[config.mk]
export PLATFORM = asap7
export DESIGN_NAME = multi_zone_alarm
export DESIGN_NICKNAME = d
export VERILOG_FILES = /design/src/rtl/alarm_pkg.sv /design/src/rtl/alarm_sync.sv /design/src/rtl/multi_zone_alarm.sv
export SDC_FILE = /design/constraint.sdc
export NUM_CORES = 1
export LEC_CHECK = 0
export ABC_AREA = 1
export BUFFER_PORTS_ARGS = -buffer_cell BUFx2_ASAP7_75t_R
export CAP_MARGIN = 20
export CORE_ASPECT_RATIO = 1.4
export CORE_MARGIN = 1
export CORE_UTILIZATION = 53
export CORNER = TC
export CTS_CLUSTER_SIZE = 12
export DETAILED_ROUTE_END_ITERATION = 7
export PLACE_DENSITY = 0.82
export REMOVE_ABC_BUFFERS = 1
export SKIP_CTS_REPAIR_TIMING = 1
export SLEW_MARGIN = 20
export SYNTH_ARGS = -nofsm -noshare
export SYNTH_HDL_FRONTEND = slang
export SYNTH_HIERARCHICAL = 1
export SYNTH_MINIMUM_KEEP_SIZE = 0
export SYNTH_SLANG_ARGS = --single-unit
[constraint.sdc]
# times in ps, capacitances in fF
create_clock -name clk -period 790 [get_ports clk]
set_input_delay 118.5 -clock clk [delete_from_list [all_inputs] [get_ports clk]]
set_output_delay 118.5 -clock clk [all_outputs]
set_load 2 [all_outputs]
[src/rtl/alarm_pkg.sv]
// Shared state encoding and widths for the multi-zone alarm controller.
package alarm_pkg;

  localparam int unsigned STATE_W = 3;

  typedef enum logic [STATE_W-1:0] {
    ST_DISARMED = 3'd0,
    ST_ARMED    = 3'd1,
    ST_ENTRY    = 3'd2,
    ST_ALARM    = 3'd3,
    ST_SILENCED = 3'd4
  } alarm_state_t;

endpackage

[src/rtl/alarm_sync.sv]
// Parametrised-width two-flop synchroniser for asynchronous pin inputs.
module alarm_sync #(
  parameter int unsigned WIDTH = 1
) (
  input  logic             clk,
  input  logic             rst_n,
  input  logic [WIDTH-1:0] d,
  output logic [WIDTH-1:0] q
);

  logic [WIDTH-1:0] meta_q, meta_d;
  logic [WIDTH-1:0] sync_q, sync_d;

  always_comb begin
    meta_d = d;
    sync_d = meta_q;
  end

  always_ff @(posedge clk or negedge rst_n) begin
    if (!rst_n) begin
      meta_q <= '0;
      sync_q <= '0;
    end else begin
      meta_q <= meta_d;
      sync_q <= sync_d;
    end
  end

  assign q = sync_q;

endmodule

[src/rtl/multi_zone_alarm.sv]
// Multi-zone security controller: arm refusal, entry delay, timed siren, zone memory.
// Optional tamper input/latch enabled by defining ALARM_TAMPER_EN.
module multi_zone_alarm
  import alarm_pkg::*;
#(
  parameter int unsigned NUM_ZONES    = 4,
  parameter int unsigned ENTRY_DLY    = 16,
  parameter int unsigned ALARM_CYCLES = 64
) (
  input  logic                 clk,
  input  logic                 rst_n,
  input  logic                 arm,
  input  logic                 disarm,
  input  logic [NUM_ZONES-1:0] sensor,
  input  logic [NUM_ZONES-1:0] zone_en,
`ifdef ALARM_TAMPER_EN
  input  logic                 tamper,
  output logic                 tamper_latched,
`endif
  output logic                 alarm,
  output logic [2:0]           state,
  output logic [NUM_ZONES-1:0] zone_latched,
  output logic                 arm_fault,
  output logic                 entry_active
);

  localparam int unsigned CNT_MAX = (ENTRY_DLY > ALARM_CYCLES) ? ENTRY_DLY : ALARM_CYCLES;
  localparam int unsigned CNT_W   = $clog2(CNT_MAX + 1);
  localparam logic [CNT_W-1:0] ENTRY_LOAD = CNT_W'(ENTRY_DLY - 1);
  localparam logic [CNT_W-1:0] ALARM_LOAD = CNT_W'(ALARM_CYCLES - 1);

  logic [NUM_ZONES-1:0] s_sync;
  logic [NUM_ZONES-1:0] hits;
  logic [NUM_ZONES-1:0] new_hits;
  logic                 hit;
  logic                 arm_rise;

  alarm_state_t         state_q, state_d;
  logic [CNT_W-1:0]     cnt_q, cnt_d;
  logic [NUM_ZONES-1:0] zone_latched_q, zone_latched_d;
  logic                 arm_fault_q, arm_fault_d;
  logic                 arm_prev_q, arm_prev_d;

  alarm_sync #(.WIDTH(NUM_ZONES)) u_sensor_sync (
    .clk   (clk),
    .rst_n (rst_n),
    .d     (sensor),
    .q     (s_sync)
  );

`ifdef ALARM_TAMPER_EN
  logic tamper_s;
  logic tamper_latched_q, tamper_latched_d;

  alarm_sync #(.WIDTH(1)) u_tamper_sync (
    .clk   (clk),
    .rst_n (rst_n),
    .d     (tamper),
    .q     (tamper_s)
  );
`endif

  always_comb begin
    hits     = s_sync & zone_en;
    hit      = |hits;
    new_hits = hits & ~zone_latched_q;
    arm_rise = arm & ~arm_prev_q;

    state_d        = state_q;
    cnt_d          = cnt_q;
    zone_latched_d = zone_latched_q;
    arm_fault_d    = 1'b0;
    arm_prev_d     = arm;
`ifdef ALARM_TAMPER_EN
    tamper_latched_d = tamper_latched_q | tamper_s;
`endif

    if (disarm) begin
      state_d        = ST_DISARMED;
      cnt_d          = '0;
      zone_latched_d = '0;
    end
`ifdef ALARM_TAMPER_EN
    else if (tamper_s) begin
      state_d = ST_ALARM;
      cnt_d   = ALARM_LOAD;
    end
`endif
    else begin
      case (state_q)
        ST_DISARMED: begin
          // Refusal only pulses on a fresh arm edge so a held button cannot spam faults.
          if (arm) begin
            if (!hit) begin
              state_d = ST_ARMED;
            end else if (arm_rise) begin
              arm_fault_d = 1'b1;
            end
          end
        end
        ST_ARMED: begin
          if (hit) begin
            state_d        = ST_ENTRY;
            cnt_d          = ENTRY_LOAD;
            zone_latched_d = zone_latched_q | hits;
          end
        end
        ST_ENTRY: begin
          zone_latched_d = zone_latched_q | hits;
          if (cnt_q == '0) begin
            state_d = ST_ALARM;
            cnt_d   = ALARM_LOAD;
          end else begin
            cnt_d = cnt_q - CNT_W'(1);
          end
        end
        ST_ALARM: begin
          zone_latched_d = zone_latched_q | hits;
          if (cnt_q == '0) begin
            state_d = ST_SILENCED;
          end else begin
            cnt_d = cnt_q - CNT_W'(1);
          end
        end
        ST_SILENCED: begin
          if (|new_hits) begin
            state_d        = ST_ALARM;
            cnt_d          = ALARM_LOAD;
            zone_latched_d = zone_latched_q | new_hits;
          end
        end
        default: begin
          state_d        = ST_DISARMED;
          cnt_d          = '0;
          zone_latched_d = '0;
        end
      endcase
    end
  end

  always_ff @(posedge clk or negedge rst_n) begin
    if (!rst_n) begin
      state_q        <= ST_DISARMED;
      cnt_q          <= '0;
      zone_latched_q <= '0;
      arm_fault_q    <= 1'b0;
      arm_prev_q     <= 1'b0;
    end else begin
      state_q        <= state_d;
      cnt_q          <= cnt_d;
      zone_latched_q <= zone_latched_d;
      arm_fault_q    <= arm_fault_d;
      arm_prev_q     <= arm_prev_d;
    end
  end

`ifdef ALARM_TAMPER_EN
  always_ff @(posedge clk or negedge rst_n) begin
    if (!rst_n) begin
      tamper_latched_q <= 1'b0;
    end else begin
      tamper_latched_q <= tamper_latched_d;
    end
  end

  assign tamper_latched = tamper_latched_q;
`endif

  assign alarm        = (state_q == ST_ALARM);
  assign entry_active = (state_q == ST_ENTRY);
  assign state        = state_q;
  assign zone_latched = zone_latched_q;
  assign arm_fault    = arm_fault_q;

endmodule
==> metrics, run 1 <==
status finished clean; cells along the critical path INVx2 > AND3x1 > BUFx2; clock sink count 24; cts bufs inserted 3; Register Area 9.098 um2; Crit. End Element primary output; hold depth 1; leakage 16.95 nW; 1st-pass router iterations 3; Initial Util 54.14%; layer with the highest usage M3; Hold Path Class reg2reg; synth warn 33; clock group share of total power 11.8%; sw power 0.06664 mW; FP Rows 28; H-tree depth 1; Antenna Diode Count 0; Reg2Reg Setup Slack 458 ps; Post-Route WL 349 um; Slew headroom between 50% and 60%; RR Endpoint cnt_q[6]; area fraction of the dominant cell type after synthesis around two fifths; Syn Std Cell Area 22.32 um2; sequential cell area fraction in the yosys report 40.76%; # setup viols final 0; FFs w/ async S/R, synth 100.0%; Hold Vio Cnt, Final 0; internal power of the cells 0.06454 mW; setup TNS 0 ps; Layout Nets 221; Critical Path RT 672 ps; total vias in the final route 1455; synthesized instance count ~160; Max stage delay on crit path 88 ps; f_max 2936 MHz; max cap viols 0; largest net degree at the start of global routing 25; Seq pwr share ~32%; critical path peak fanout 6; peak supply drop 2.096 mV; GRT overflow 0; post-route minimum period 340.6 ps; root buffer cell BUFx2; Die Ht 9.678 um; fin. max-slew vios 0; antenna-violating nets left 0; Clock Pin Slew Worst Setup and Hold Paths 42 ps; arrival time worst endpoint between 200 and 250 ps; Placeable Area 41.23 um2; P per Cell Area 4960 nW/um2; routability cong. about 0.50; M3 Track Usage GR 14.45%; dpl hpwl a little under 300 um; #FFs+latches synth 24; switching share of power 50.79%; RSZ-0062 raised after global routing false; final worst setup slack between 400 and 500 ps; port bufs 21; Worst setup SP type flip-flop; area of the multi-input gates 10.91 um2; CP Buf/Inv Count 2; final worst path period share 43.11%; Reg-to-Reg Start state[2]; vias in the first global route around 1400; DR DRC count 0; WS Path Type reg2out; Least-Margin Pin Slew 141.4 ps; DR WL/cell 1.322 um; CP delay by family, top flip-flops; M2 GRT Util 12.67%; Die Wd 7.484 um; Overall Power 0.1312 mW; top cell type by total area after synthesis DFFASRHQNx1; Min-Delay Endpoint u_sensor_sync/q[0]; initial drt markers 36; synthesis-to-finish area growth 18.48%; Setup Skew 5.820 ps; Synth cell types 22; Tot GR Track Use 6.417%; hold path start u_sensor_sync/meta_q[0]; die area 72.43 um2; Logic pwr share 56.0%; CTS Buffer Depth 2; Slowest-stage cell, CP DFFASRHQNx1; I/O pins 22; Commonest cells post-synth NAND2x1, OAI21x1, DFFASRHQNx1; M4 Use GR under 10%; CTS tree done; Avg Cell Area, Syn 0.1369 um2; Worst-Skew Late Latency 50 ps; Hold Slack 48.36 ps; cells on worst reg2reg path 7; dominant cells by area after synthesis DFFASRHQNx1, OAI21x1, NAND2x1, NAND3x1, AOI21x1; Synth Flop Type DFFASRHQNx1; pre-CTS setup slack 435.8 ps; Vias/cell about 5.5; share of layout cells above drive strength 1 24.52%; critical path startpoint state[1]; fillers 238; first-pass GRT wire length 600 um
[per-stage QoR]
step | instances | util, % | instance area [um2]
3_5_place_dp | 260 | 63.44 | 26.16
6_report | 264 | 64.14 | 26.45
4_1_cts | 264 | 64.14 | 26.45
3_3_place_gp | 260 | 63.44 | 26.16
2_1_floorplan | 183 | - | 22.99
5_1_grt | 264 | 64.14 | 26.45
[area by class of cell]
cell class                      count  share of cell area (%)
Clock buffer                        3                  0.8269
Clock inverter                      1                  0.2756
Timing Repair Buffer               21                   5.788
Tap cell                           56                   6.174
Inverter                           35                   7.332
Multi-Input combinational cell    100                   41.23
Tie cell                           24                   3.969
Sequential cell                    24                   34.40
[flip-flops by register name, indices dropped and copies added, names as in the netlist]
signal,flops
arm_fault,1
u_sensor_sync/meta_q,4
zone_latched,4
u_sensor_sync/q,4
cnt_q,7
arm_prev_q,1
state,3
[worst max-delay path by stage]
| stage | endpoint | slack, ps | cells past startpoint |
|---|---|---|---|
| final | entry_active | 449 | 3 |
| after floorplan | cnt_q[6] | 473 | 7 |
| after global routing | entry_active | 441 | 3 |
| after global placement | cnt_q[6] | 439 | 8 |
| after detailed placement | cnt_q[6] | 436 | 8 |
| after CTS | entry_active | 448 | 3 |
[kinds of logic (layout without fill, tap and decap cells)]
group                     count (synthesis)  after routing  share of synthesized area (%)
AOI/OAI and AO/OA                        45             45                          22.66
DFF                                      24             24                          40.76
xor gates and xnor gates                  1              1                         0.7185
and+or+nand+nor                          54             54                          25.47
other                                     2             24                         0.3919
buffers and inverters                    37             60                          9.993
[layer usage]
layer	routed length [um]	up-vias
M1	-	577
M2	120	817
M3	198	48
M4	17	13
M5	13	0
M6	0	0
M7	0	-
[cell usage in the layout, fill, tap and decap left out, drive strengths merged, types with 4 or more instances in the layout]
cell type  synthesis  layout
AND3               6       6
AO21               4       4
AOI21             10      10
BUF                2      24
DFFASRHQN         24      24
INV               35      36
NAND2             28      28
NAND3              8       8
NOR2               9       9
OA21               5       5
OAI21             26      26
TIEHI              2      24
[power groups by stage]
stage	Combinational, mW	Sequential [mW]	Clock [mW]
2_1_floorplan	0.0621	0.0425	0
3_3_place_gp	0.0733	0.0432	0
3_5_place_dp	0.0738	0.0433	0
4_1_cts	0.0739	0.0422	0.0161
5_1_grt	0.0774	0.0426	0.0170
6_report	0.0735	0.0421	0.0155
(Power assumes the default switching activity.)
==> run 2: changes to the inputs <==
==> constraint.sdc (replaced) <==
# times in ps, capacitances in fF
create_clock -name clk -period 321 [get_ports clk]
set_input_delay 48.15 -clock clk [delete_from_list [all_inputs] [get_ports clk]]
set_output_delay 48.15 -clock clk [all_outputs]
set_load 2 [all_outputs]
==> run 2 against run 1 <==
Compared with the run above: sequential share of layout area down 0.90 points; sequential power grew 140%; first-iteration DRC count down 2.8%; routed wire length rose by 6.3%; via count rose by 0.76%; clock power rose to 2.5 times the previous value; critical path depth grew 3; non-clock buffer count rose by 9; die area unchanged; clock skew down 0.95 ps; highest routed layer unchanged.
==> metrics, run 2 (synthesis results as in run 1) <==
Initial Util 54.14% (unchanged); root buffer cell BUFx2 (unchanged); synthesis-to-finish area growth 21.68% (was 18.48%); fillers 243 (was 238); Hold Vio Cnt, Final 0 (unchanged); f_max ~3400 MHz; # setup viols final 0 (unchanged); Largest register FFs 7 (unchanged); H-tree depth 1 (unchanged); Hold Path Class in2async (was reg2reg); sw power 0.1668 mW (was 0.06664 mW); Logic pwr share 57.0% (was 56.0%); vias in the first global route 1459 (was 1386); DR WL/cell 1.359 um (was 1.322 um); antenna-violating nets left 0 (unchanged); critical path peak fanout 7 (was 6); Worst-Skew Late Latency 50 ps (about the same); Post-Route WL 371 um (was 349 um); P per Cell Area 12160 nW/um2 (was 4960 nW/um2); CTS tree done (unchanged); dpl hpwl 304.8 um (was 292.6 um); setup TNS 0 ps (unchanged); max cap viols 0 (unchanged); die area 72.43 um2 (unchanged); 1st-pass router iterations 3 (unchanged); switching share of power 50.48% (was 50.79%); Critical Path RT 352 ps (was 672 ps); WS Path Type reg2reg (was reg2out); clock group share of total power 11.8% (about the same); GRT overflow 0 (unchanged); internal power of the cells 0.1636 mW (was 0.06454 mW); initial drt markers 35 (was 36); Tot GR Track Use 6.647% (was 6.417%); FP Rows 28 (unchanged); commonest non-fill, non-tap cell in the layout BUFx2; DR DRC count 0 (unchanged); Vias/cell 5.370 (was 5.511); status finished clean (unchanged); final worst path period share a little over 90%; Antenna Diode Count 0 (unchanged); Crit. End Element flip-flop (was primary output); Die Wd 7.484 um (unchanged); fin. max-slew vios 0 (unchanged); Slew headroom 67.62% (was 55.81%); cts bufs inserted 3 (unchanged); Die Ht 9.678 um (unchanged); Setup Skew 4.871 ps (was 5.820 ps); CTS Buffer Depth 2 (unchanged); Layout Nets 230 (was 221); port bufs 21 (unchanged); Worst setup SP type flip-flop (unchanged); Placeable Area 41.23 um2 (unchanged); post-route minimum period 291.4 ps; Reg2Reg Setup Slack 30 ps (was 458 ps); leakage 17.89 nW (was 16.95 nW); Hold Slack 3.744 ps (was 48.36 ps); total vias in the final route 1466 (was 1455); I/O pins 22 (unchanged); clock sink count 24 (unchanged); peak supply drop 4.942 mV (was 2.096 mV); largest net degree at the start of global routing 25 (unchanged); routability cong. 0.4959 (was 0.4972); Top reg by flops cnt_q (unchanged); Least-Margin Pin Slew 103.6 ps (was 141.4 ps); Seq pwr share 31.3% (was 32.1%); RSZ-0062 raised after global routing false (unchanged); first-pass GRT wire length 621 um (was 600 um); share of layout cells above drive strength 1 27.65% (was 24.52%); Clock Pin Slew Worst Setup and Hold Paths 43 ps (was 42 ps); non-filler cells, final 273 (was 264); most frequent cells in the layout BUFx2, NAND2x1, OAI21x1, DFFASRHQNx1, TIEHIx1 (was NAND2x1, OAI21x1, DFFASRHQNx1, TIEHIx1, BUFx2); arrival time worst endpoint 323 ps (was 222 ps); Inst Count DP 264 (was 260)
## run 2: cell count changes in the layout (fill, tap and decap cells not counted), sizes merged
cell and change:
BUF +9
## run 2: cell type report
| cell class | instances | area [um2] | share of cell area [%] |
|---|---|---|---|
| sequential | 24 | 9.098 | 33.49 |
| multi-input combinational | 100 | 10.91 | 40.15 |
| clock inverter | 1 | 0.07290 | 0.2684 |
| tie | 24 | 1.050 | 3.865 |
| clock buffer | 3 | 0.2187 | 0.8052 |
| inverter | 35 | 1.939 | 7.139 |
| tap | 56 | 1.633 | 6.012 |
| timing repair buffer | 30 | 2.245 | 8.266 |
## run 2: worst max-delay path, cell delays in order (launching register included)
cell         delay (ps)
DFFASRHQNx1         102
NOR2x1               43
OAI21x1              25
NOR2x1               21
OAI21x1              34
NAND2x2              27
OAI21x1              19
## run 2: path summary, 6_finish.rpt
path | endpoint | depth (start not counted) | startpoint
hold reg to reg | u_sensor_sync/q[0] | 1 | u_sensor_sync/meta_q[0]
setup reg to reg | cnt_q[2] | 6 | state[2]
max in group asynchronous | state[0] | 1 | rst_n
setup / recovery | cnt_q[2] | 6 | state[2]
min in group clk | u_sensor_sync/meta_q[0] | 2 | sensor[0]
hold / removal | u_sensor_sync/q[3] | 1 | rst_n
## run 2: stage by stage
stage	total power, mW	worst slack, ps	utilization (%)	instance area, um2
finish	0.3304	29.58	65.88	27.16
global route	0.3436	21.62	65.88	27.16
CTS	0.3310	30.62	64.99	26.80
detailed placement	0.2935	31.94	64.29	26.51
global placement	0.2921	34.06	64.29	26.51
floorplan	0.2575	23.68	-	22.99
## run 2: power groups by stage
stage / registers, mW / logic (mW) / clock network [mW]
2_1_floorplan: 0.105 / 0.153 / 0
3_3_place_gp: 0.106 / 0.186 / 0
3_5_place_dp: 0.106 / 0.188 / 0
4_1_cts: 0.103 / 0.188 / 0.0398
5_1_grt: 0.104 / 0.198 / 0.0415
6_report: 0.103 / 0.188 / 0.0389
## run 2: per-layer routing
layer  track usage (%)  share of wire, %  wire, um
M6                   0                 0         0
M4               1.393               4.6        17
M3               16.21                59       220
M7                   0                 0         0
M5               1.899               3.5        13
M2               12.29                32       120
==> run 3: changes to the inputs <==
--- a/config.mk
+++ b/config.mk
@@ -8,16 +8,17 @@
 export ABC_AREA = 1
 export BUFFER_PORTS_ARGS = -buffer_cell BUFx2_ASAP7_75t_R
 export CAP_MARGIN = 20
+export CELL_PAD_IN_SITES_DETAIL_PLACEMENT = 0
+export CELL_PAD_IN_SITES_GLOBAL_PLACEMENT = 2
 export CORE_ASPECT_RATIO = 1.4
 export CORE_MARGIN = 1
-export CORE_UTILIZATION = 53
+export CORE_UTILIZATION = 38
 export CORNER = TC
 export CTS_CLUSTER_SIZE = 12
 export DETAILED_ROUTE_END_ITERATION = 7
-export PLACE_DENSITY = 0.82
+export PLACE_DENSITY = 0.87
 export REMOVE_ABC_BUFFERS = 1
 export SKIP_CTS_REPAIR_TIMING = 1
-export SLEW_MARGIN = 20
 export SYNTH_ARGS = -nofsm -noshare
 export SYNTH_HDL_FRONTEND = slang
 export SYNTH_HIERARCHICAL = 1
==> run 3 against run 2 <==
Compared with the run above: cell area up 1.7%; clock-buffer cell count unchanged; sequential share of layout area down 0.57 points; critical path type unchanged; sequential cell count unchanged; cell count up 4.4%.
==> metrics, run 3 (synthesis results as in run 1) <==
DR WL/cell 1.386 um (was 1.359 um); final worst path period share 91.03% (was 90.79%); pre-CTS setup slack 31.08 ps (was 31.94 ps); Post-Route WL 395 um (was 371 um); port bufs 21 (unchanged); Initial Util 38.99% (was 54.14%); # setup viols final 0 (unchanged); Hold Vio Cnt, Final 0 (unchanged); RSZ-0062 raised after global routing false (unchanged); Setup Skew 5.352 ps (was 4.871 ps); first-pass GRT wire length 650 um (was 621 um); leakage 18.24 nW (was 17.89 nW); Hold Path Class in2reg (was in2async); M2 wire length 136 um (was 120 um); Vias/cell 5.270 (was 5.370); critical path startpoint state[2] (unchanged); peak supply drop 1.895 mV (was 4.942 mV); Inst Count DP 276 (was 264); Least-Margin Pin Slew 111.0 ps (was 103.6 ps); DR WL M4 23 um (was 17 um); arrival time worst endpoint 324 ps (was 323 ps); synthesis-to-finish area growth 23.78% (was 21.68%); max cap viols 0 (unchanged); Worst-Skew Late Latency 51 ps (was 50 ps); Critical Path RT 353 ps (was 352 ps); final worst setup slack 28.81 ps (was 29.58 ps); Placeable Area 57.26 um2 (was 41.23 um2); CTS tree done (unchanged); Tot GR Track Use 5.541% (was 6.647%); die area 93.82 um2 (was 72.43 um2); post-route minimum period 292.2 ps (was 291.4 ps); Layout Nets 232 (was 230); I/O pins 22 (unchanged); post-placement cell area 26.97 um2 (was 26.51 um2); vias in the first global route 1423 (was 1459); root buffer cell BUFx2 (unchanged); GRT overflow 0 (unchanged); 1st-pass router iterations 2 (was 3); f_max 3422 MHz (was 3431 MHz); cts bufs inserted 3 (unchanged); setup TNS 0 ps (unchanged); status finished clean (unchanged); clock sink count 24 (unchanged); total vias in the final route 1502 (was 1466); Clock Pin Slew Worst Setup and Hold Paths 44 ps (was 43 ps); Crit. End Element flip-flop (unchanged); Antenna Diode Count 0 (unchanged); antenna-violating nets left 0 (unchanged); post-route cell area 27.63 um2 (was 27.16 um2); Worst setup SP type flip-flop (unchanged); Top reg by flops cnt_q (unchanged); Reg-to-Reg Start state[2] (unchanged); DR DRC count 0 (unchanged); largest net degree at the start of global routing 25 (unchanged); Overall Power 0.3328 mW (was 0.3304 mW); WS Path Type reg2reg (unchanged); Die Wd 8.477 um (was 7.484 um); FP Rows 33 (was 28); Slew headroom 65.30% (was 67.62%); critical path peak fanout 7 (unchanged); non-filler cells, final 285 (was 273); CTS Buffer Depth 2 (unchanged); Hold Slack 5.392 ps (was 3.744 ps); share of layout cells above drive strength 1 28.31% (was 27.65%); fin. max-slew vios 0 (unchanged); Die Ht 11.07 um (was 9.678 um); H-tree depth 1 (unchanged); final design utilization 48.26% (was 65.88%); routability cong. 0.5070 (was 0.4959); commonest non-fill, non-tap cell in the layout BUFx2 (unchanged); WL M3 224 um (was 220 um); Largest register FFs 7 (unchanged); initial drt markers 4 (was 35); dpl hpwl 319.5 um (was 304.8 um); P per Cell Area 12040 nW/um2 (was 12160 nW/um2); hold path start sensor[1]; most frequent cells in the layout BUFx2, NAND2x1, OAI21x1, DFFASRHQNx1, TIEHIx1 (unchanged)
==> run 3: cell count changes in the layout (fill, tap and decap cells not counted) <==
| cell | delta |
|---|---|
| BUFx3 | +2 |
==> run 3: power by group <==
group | internal, mW | switching [mW] | total [mW]
clock | 0.0111 | 0.0288 | 0.0399
sequential | 0.0862 | 0.0172 | 0.103
combinational | 0.0676 | 0.122 | 0.190
==> run 3: per-layer routing <==
layer / up-vias / share of wire [%] / global-route usage [%]
M7: - / 0 / 0
M6: 0 / 0 / 0
M5: 0 / 2.8 / 1.900
M4: 18 / 5.8 / 1.282
M3: 47 / 57 / 12.73
M2: 838 / 34 / 10.78
M1: 599 / - / -
==> run 3: final cells by class <==
class / count / area, um2
repair buffers: 32 / 2.420
flip-flops and latches: 24 / 9.098
fillers: 332 / 29.63
multi-input cells: 100 / 10.91
clock inverters: 1 / 0.07290
well taps: 66 / 1.925
clock buffers: 3 / 0.2187
inverters: 35 / 1.939
tie cells: 24 / 1.050
==> run 3: critical path, cell delays in order (launching register included) <==
cell	delay (ps)
DFFASRHQNx1	102
NOR2x1	43
OAI21x1	24
NOR2x1	20
OAI21x1	36
NAND2x2	27
OAI21x1	18
==> run 3: worst paths after layout <==
check	to	slack, ps	cells past startpoint
setup / recovery	cnt_q[4]	29	6
hold / removal	u_sensor_sync/meta_q[1]	5	2
setup reg to reg	cnt_q[4]	29	6
hold reg to reg	u_sensor_sync/q[1]	49	1
max in group asynchronous	cnt_q[0]	288	1
min in group asynchronous	u_sensor_sync/q[3]	7	1
